$ cat src/rtl/ped_xing_pkg.sv
// Purpose: shared light encodings and crossing FSM states for the pedestrian unit.
// Latency: n/a (types, constants and a pure function only).
// Backpressure: n/a.
package ped_xing_pkg;

    // Lamp encodings on the light controller's one-hot lights bus.
    localparam logic [2:0] RED    = 3'b001;
    localparam logic [2:0] YELLOW = 3'b010;
    localparam logic [2:0] GREEN  = 3'b100;

    typedef enum logic [2:0] {
        IDLE,
        REQUEST,
        WALK,
        CLEAR,
        FAULT
    } xing_state_t;

    // Exactly one of the three legal lamp codes; zero or multi-hot is illegal.
    function automatic logic lights_legal(input logic [2:0] l);
        return (l == RED) || (l == YELLOW) || (l == GREEN);
    endfunction

endpackage

$ cat src/rtl/button_debouncer.sv
// Purpose: synchronise and debounce the raw push-button, emit a one-cycle press pulse.
// Latency: db follows a held level change 1+DEBOUNCE_CYCLES edges after first sample.
// Backpressure: none; free-running, press is a single-cycle pulse.
//
// Ports: clk, reset (async, active-high), button_raw (async, bouncy),
//        db (debounced level), press (db rising edge, one cycle).
module button_debouncer #(
    parameter int DEBOUNCE_CYCLES = 4
) (
    input  logic clk,
    input  logic reset,
    input  logic button_raw,
    output logic db,
    output logic press
);

    localparam int CW = (DEBOUNCE_CYCLES > 1) ? $clog2(DEBOUNCE_CYCLES) : 1;
    localparam logic [CW-1:0] CNT_LAST = CW'(DEBOUNCE_CYCLES - 1);

    logic          s1;
    logic          s2;
    logic          db_prev;
    logic [CW-1:0] cnt;

    always_ff @(posedge clk or posedge reset) begin
        if (reset) begin
            s1      <= 1'b0;
            s2      <= 1'b0;
            db      <= 1'b0;
            db_prev <= 1'b0;
            cnt     <= '0;
        end else begin
            s1      <= button_raw;
            s2      <= s1;
            db_prev <= db;
            if (s2 != db) begin
                // The DEBOUNCE_CYCLES-th consecutive differing edge commits the level.
                if (cnt == CNT_LAST) begin
                    db  <= s2;
                    cnt <= '0;
                end else begin
                    cnt <= cnt + CW'(1);
                end
            end else begin
                cnt <= '0;
            end
        end
    end

    assign press = db & ~db_prev;

endmodule

$ cat src/rtl/ped_crossing_unit.sv
// Purpose: pedestrian crossing sequencer beside the traffic light controller.
// Latency: request 2+DEBOUNCE_CYCLES edges after press; WALK on 2nd consecutive RED.
// Backpressure: none; presses during WALK/CLEAR are queued once, presses in FAULT dropped.
//
// Ports: clk, reset (async, active-high), button_raw (async), lights[2:0] (one-hot),
//        pedestrian_button, walk, dont_walk, countdown[CNT_W-1:0], fault (sticky).
module ped_crossing_unit
    import ped_xing_pkg::*;
#(
    parameter int DEBOUNCE_CYCLES = 4,
    parameter int WALK_CYCLES     = 8,   // must be <= 2**CNT_W
    parameter int FLASH_CYCLES    = 6,   // must be <= 2**CNT_W
    parameter int CNT_W           = 4
) (
    input  logic             clk,
    input  logic             reset,
    input  logic             button_raw,
    input  logic [2:0]       lights,
    output logic             pedestrian_button,
    output logic             walk,
    output logic             dont_walk,
    output logic [CNT_W-1:0] countdown,
    output logic             fault
);

    localparam logic [CNT_W-1:0] WALK_LOAD  = CNT_W'(WALK_CYCLES - 1);
    localparam logic [CNT_W-1:0] FLASH_LOAD = CNT_W'(FLASH_CYCLES - 1);

    xing_state_t      state;
    logic [CNT_W-1:0] timer;
    logic [1:0]       red_cnt;
    logic [1:0]       red_cnt_inc;
    logic             pending;
    logic             flash_on;
    logic             btn_db;
    logic             btn_press;
    logic             press_evt;

    button_debouncer #(
        .DEBOUNCE_CYCLES (DEBOUNCE_CYCLES)
    ) u_debouncer (
        .clk        (clk),
        .reset      (reset),
        .button_raw (button_raw),
        .db         (btn_db),
        .press      (btn_press)
    );

    // A press is only honoured while the debounced level is actually high.
    assign press_evt = btn_press & btn_db;

    // Consecutive-RED counter, saturating at 2.
    assign red_cnt_inc = (red_cnt == 2'd2) ? 2'd2 : red_cnt + 2'd1;

    always_ff @(posedge clk or posedge reset) begin
        if (reset) begin
            state    <= IDLE;
            timer    <= '0;
            red_cnt  <= '0;
            pending  <= 1'b0;
            flash_on <= 1'b0;
        end else if (state != FAULT && !lights_legal(lights)) begin
            // Illegal lamp code wins over everything; a coincident press is dropped.
            state <= FAULT;
        end else begin
            case (state)
                IDLE: begin
                    if (press_evt || pending) begin
                        state   <= REQUEST;
                        pending <= 1'b0;
                        red_cnt <= '0;
                    end
                end
                REQUEST: begin
                    if (lights == RED) begin
                        red_cnt <= red_cnt_inc;
                        if (red_cnt_inc == 2'd2) begin
                            state <= WALK;
                            timer <= WALK_LOAD;
                        end
                    end else begin
                        red_cnt <= '0;
                    end
                end
                WALK: begin
                    if (lights == GREEN) begin
                        state <= FAULT;
                    end else begin
                        if (press_evt) begin
                            pending <= 1'b1;
                        end
                        if (timer == '0) begin
                            state    <= CLEAR;
                            timer    <= FLASH_LOAD;
                            flash_on <= 1'b1;
                        end else begin
                            timer <= timer - CNT_W'(1);
                        end
                    end
                end
                CLEAR: begin
                    flash_on <= ~flash_on;
                    if (press_evt) begin
                        pending <= 1'b1;
                    end
                    if (timer == '0) begin
                        state <= IDLE;
                    end else begin
                        timer <= timer - CNT_W'(1);
                    end
                end
                FAULT: begin
                    state <= FAULT;
                end
                default: begin
                    state <= FAULT;
                end
            endcase
        end
    end

    // Outputs decode purely from registered state, timer and flash bit.
    assign pedestrian_button = (state == REQUEST);
    assign walk              = (state == WALK);
    assign dont_walk         = (state == CLEAR) ? flash_on : (state != WALK);
    assign countdown         = (state == WALK || state == CLEAR) ? timer : '0;
    assign fault             = (state == FAULT);

endmodule

$ cat config.mk
export PLATFORM = asap7
export DESIGN_NAME = ped_crossing_unit
export DESIGN_NICKNAME = d
export VERILOG_FILES = /design/src/rtl/ped_xing_pkg.sv /design/src/rtl/button_debouncer.sv /design/src/rtl/ped_crossing_unit.sv
export SDC_FILE = /design/constraint.sdc
export NUM_CORES = 1
export LEC_CHECK = 0
export ABC_AREA = 1
export BUFFER_PORTS_ARGS = -buffer_cell BUFx4_ASAP7_75t_R
export CELL_PAD_IN_SITES_DETAIL_PLACEMENT = 0
export CELL_PAD_IN_SITES_GLOBAL_PLACEMENT = 1
export CORE_AREA = 1 1 8.3 8.5
export CORNER = BC
export CTS_CLUSTER_SIZE = 30
export DETAILED_ROUTE_END_ITERATION = 8
export DIE_AREA = 0 0 9.3 9.5
export PLACE_DENSITY = 0.69
export SYNTH_ARGS = -nofsm -noshare
export SYNTH_HDL_FRONTEND = slang
export SYNTH_SLANG_ARGS = --single-unit
$ cat constraint.sdc
# times in ps, capacitances in fF
create_clock -name clk -period 590 [get_ports clk]
set_clock_uncertainty 20 [all_clocks]
set_input_delay 59 -clock clk [delete_from_list [all_inputs] [get_ports clk]]
set_output_delay 59 -clock clk [all_outputs]
set_load 3 [all_outputs]
Word-level counts from Yosys, hierarchy flattened. Index checks and enable logic that the tools add are counted.

Bits in latches: 0. Register bits after elaboration: 17. Input bits: 6. Memories: 0. Memory bits (read-only): 0. RAM bits: 0. Output and inout bits: 8. Logic and storage cells: 89.

Reductions and logical operators: 18. Bitwise logic cells: 5. Equal/unequal tests: 24. $add $sub $neg: 3. Div/mod/pow operators: 0. $mul: 0. Muxes and demuxes: 29. Shifts and indexed selects: 0. Order comparisons: 0.

Operators with widths (number): $mux 4 (6); $mux 3 (7); $pmux 3 s4 (1); $pmux 4 s3 (1); $mux 2 (5); $eq 3x2->1 const B (3); $ne 3x3->1 const B (3); $reduce_and 4->1 (2); $eq 2x2->1 const B (3); $eq 3x1->1 const B (2); $eq 3x3->1 const B (2); $mux 1 (6); $ne 2x1->1 const B (3); $ne 2x2->1 const B (3); $ne 3x1->1 const B (2); $reduce_and 6->1 (1); $reduce_bool 3->1 (2); $reduce_and 5->1 (1); $add 2x1->2 const B (2); $logic_not 4->1 (1); $logic_or 1x1->1 (4); $ne 4x1->1 const B (1); $pmux 2 s2 (1); $reduce_bool 2->1 (2); other kinds (12) (15).

Depth between registers and ports, before layout.
Depth in word-level cells: 7. Mapped depth: 9.

Cells and area by module. From an unflattened synthesis, not the netlist that was laid out.

Cells, all modules: 146. Area total of the unflattened synthesis: 18.458 um^2.

Modules (own cells, without submodules): ped_crossing_unit (cells an instance 125, area an instance 14.726 um^2, sequential area each 4.170 um^2, instances 1); button_debouncer (cells an instance 21, area an instance 3.732 um^2, sequential area each 2.274 um^2, instances 1).

Least setup slack after synthesis. OpenSTA, ideal clock, no wires.

Kind: flip-flop to flip-flop. From: register state[1]. To: register timer[0]. Required time: 554.7 ps. Clock period less this slack: 206.7 ps. Arrival time: 171.4 ps. Stages on the path, launching flop included: 8. Setup slack: 383.3 ps. Buffers on the path: 0. Path through: DFFASRHQNx1 -> INVx4 -> OR3x2 -> NAND3x2 -> NAND2x2 -> INVx5 -> NAND2x2 -> OAI21x1.

Cells in the longest elaborated chain, start to end: 4.

Ends and longest elaborated chain: start, declared (line ped_crossing_unit.sv:29) `xing_state_t state;`; start signal, assigned (line ped_crossing_unit.sv:57) `state <= IDLE;`; start signal, assigned (line ped_crossing_unit.sv:64) `state <= FAULT;`; start signal, assigned (line ped_crossing_unit.sv:69) `state <= REQUEST;`; branches (longest 4 deep; another with $reduce_and 6->1); end signal, assigned (line ped_crossing_unit.sv:97) `timer <= timer - CNT_W'(1);`; end signal, assigned (line ped_crossing_unit.sv:109) `timer <= timer - CNT_W'(1);`; end, declared (line ped_crossing_unit.sv:30) `logic [CNT_W-1:0] timer;`.

Several ways; the timed one is not identified. A chain may end at the register's enable or synchronous reset.

Worst setup path after layout.
From: register state[2]. To: output dont_walk.

Cells in the longest elaborated chain, start to end: 2.

Ends and longest elaborated chain: $ne 3x2->1 / $eq 3x2->1 (equally long branches) (line ped_crossing_unit.sv:125) `assign dont_walk = (state == CLEAR) ? flash_on : (state != WALK);`; $mux 1 * (line ped_crossing_unit.sv:125); end, declared (line ped_crossing_unit.sv:21) `output logic dont_walk,`.

Every way passes the cells marked *; elsewhere a longest branch is shown, timed or not.

==> impl_metrics.toml <==
[clock_tree]
clock_sinks = 17
h-tree-depth = 1
cts_tree = "done"
cts_hold_buffers = 0
clock_tree.root_cell = "BUFx2"
clockBufferDepth = 2
clk_latency_ps = 34
postCtsSetupBuffers = 0
numCtsBuffers = 3
cts_resized = 0
path_clk_slew_ps = 24

[placed_design]
routabilityCongestion = 0.5051
dp_slack_ps = 345.7
dp_hpwl_um = 242.8
port_buffers = 13

[timing]
post-route-min-period_ps = 284.7
tightest_slew_ps = 109.2
fin_ws_ps = 305.3
rsz0062_at_grt = "no"
slew_headroom_pct = 65.86
fin_setup_tns_ps = 0
fin_crit_sh_pct = 48.25
slew_violations = 0
setup_viol = 0
finalHoldViolations = 0
max_freq_mhz = 3513

[critical_path]
startpoint_type = "flop"
worst_ep_required_time_ps = 511
crit_type = "flop to output port"
cp-end-kind = "output port"
crit_arrival_ps = 206
cp_max_fo = 11

[routing]
m2_length_um = 125
drt_iter0_drc = 16
wire_per_inst_um = 1.344
drc_errors = 0
route.m4.wl_um = 22
antenna_left = 0
drt_wl_total_um = 293
routed-via-count = 1151
drtPass1Iterations = 3
wl_m3_um = 137
routed_via_density = 5.280

[logic_synthesis]
avgSynthCellArea_um2 = 0.1347
async_reset_ff_share_pct = 100.0
ys_seq_area_share_pct = 35.96
postSynthCellCount = 133
synth_compound_area_share_pct = 22.46
ys_types = 27
synthFlopType = "DFFASRHQNx1"
syn_area_um2 = 17.92
synth-simple-area-share_pct = 29.13
synth_comb_area_leader = "simple AND/OR/NAND/NOR gates"
ys_ff_latch = 17
ys_warn_count = 1
synth_fa_ha_area_share_pct = 0
synthXorXnorAreaFrac_pct = 2.685

[finish]
drive_above_1_share_pct = 25.00
fillCellCount = 293
antennaDiodeCount = 0
area_growth_pct = 20.99
fin_nets = 171

[die]
fp.dieH_um = 9.500
die_x_um = 9.300
num_rows = 27
start_util_pct = 33.97
die_area_um2 = 88.35
coreArea_um2 = 52.75
io_pins = 14

[global_routing]
grtUsageTotal_pct = 4.510
overflow = 0
grt_pass1_vias = 1116
grt_first_pass_wirelength_um = 502
grt_max_degree = 18

[pwr]
leakagePower_nw = 11.83
ir_drop_v = 0.001306
p_per_area_nw_per_um2 = 4473

[run]
cap_violations = 0

[min_path]
hp-class = "input port to flop"

[run_status]
status = "completed"
final timing paths:
check / from / slack, ps / cells after the start / end
worst max register to register: state[0] / 366 / 7 / timer[3]
min in group asynchronous: reset / 33 / 2 / u_debouncer.s1
max in group asynchronous: reset / 498 / 2 / state[0]
worst max-delay path: state[2] / 305 / 5 / dont_walk
worst min-delay path: button_raw / 6 / 1 / u_debouncer.s1
worst min register to register: u_debouncer.s1 / 12 / 1 / u_debouncer.s2
registers in the layout, summed over array words and instances, names as in the netlist:
register	cells
flash_on	1
pending	1
red_cnt	2
state	3
timer	4
u_debouncer.cnt	2
u_debouncer.db	1
u_debouncer.db_prev	1
u_debouncer.s1	1
u_debouncer.s2	1
through the flow:
step,std cells,area (µm²),power [mW],utilization (%),hold slack (ps)
6_report,218,21.68,0.09698,41.10,6.372
2_1_floorplan,149,18.62,0.06140,-,10.83
5_1_grt,218,21.68,0.1007,41.10,4.230
4_1_cts,218,21.68,0.09805,41.10,5.639
3_5_place_dp,214,21.23,0.06497,40.24,11.70
3_3_place_gp,214,21.23,0.06441,40.24,11.27
cells by family after synthesis:
family | count (synthesis)
flip-flops | 17
buffers and inverters | 28
AO/OA/AOI/OAI | 36
other | 1
XOR/XNOR | 3
AND/OR/NAND/NOR | 48
placed cells by master, fill, tap and decap left out:
cell,count
INVx1,18
OAI21x1,18
DFFASRHQNx1,17
TIEHIx1,17
NAND2x1,16
BUFx4,13
AND3x1,10
AOI21x1,9
NOR2x1,6
AO21x1,6
NAND2x2,4
INVx2,3
NOR3x1,3
BUFx2,3
INVx4,2
INVx5,2
NAND3x2,2
OA21x2,2
AND2x2,2
XNOR2x2,2
AND4x1,1
OR3x2,1
NAND3x1,1
NOR2x2,1
XOR2x2,1
OAI22x1,1
INVx3,1
OR2x2,1
BUFx12,1
area by class of cell:
| type | instances | area, µm² | area share (%) |
|---|---|---|---|
| clock buffer | 4 | 0.4520 | 2.085 |
| multi-input combinational | 87 | 9.725 | 44.86 |
| sequential | 17 | 6.444 | 29.72 |
| timing repair buffer | 13 | 1.327 | 6.120 |
| tie | 17 | 0.7436 | 3.430 |
| tap | 54 | 1.575 | 7.263 |
| inverter | 26 | 1.414 | 6.523 |
synthesized netlist by cell type, types with 2 or more instances:
library cell   n  area [µm²]
INVx5          2      0.2041
OAI21x1       18       2.100
XNOR2x2        2      0.3208
AND2x2         2      0.1750
NAND2x1       16       1.400
INVx1         18      0.7873
INVx4          2      0.1750
AO21x1         6      0.5249
NAND3x2        2      0.5832
BUFx6f         2      0.2916
AOI21x1        9       1.050
NAND2x2        4      0.5832
DFFASRHQNx1   17       6.444
OA21x2         2      0.2041
INVx2          3      0.1750
NOR2x1         6      0.5249
AND3x1        10      0.8748
NOR3x1         3      0.4811
metal layers:
metal  track usage (%)  part of all wire [%]
M7                   0                     0
M6                   0                     0
M5               1.667                   2.4
M4               1.562                   7.5
M3               8.916                    47
M2               9.809                    43
power by group:
group,leakage [nW],switching [mW],internal (mW)
Sequential,1.86,0.00396,0.0380
Clock,0.359,0.0148,0.0183
Combinational,9.62,0.0118,0.0101
worst max-delay path, cell delays in order, from the launching register on:
cell         delay, ps
DFFASRHQNx1         74
INVx1               18
NOR2x1              20
INVx2               19
AO21x1              19
BUFx4               20
Power figures use the tool's default switching activity.
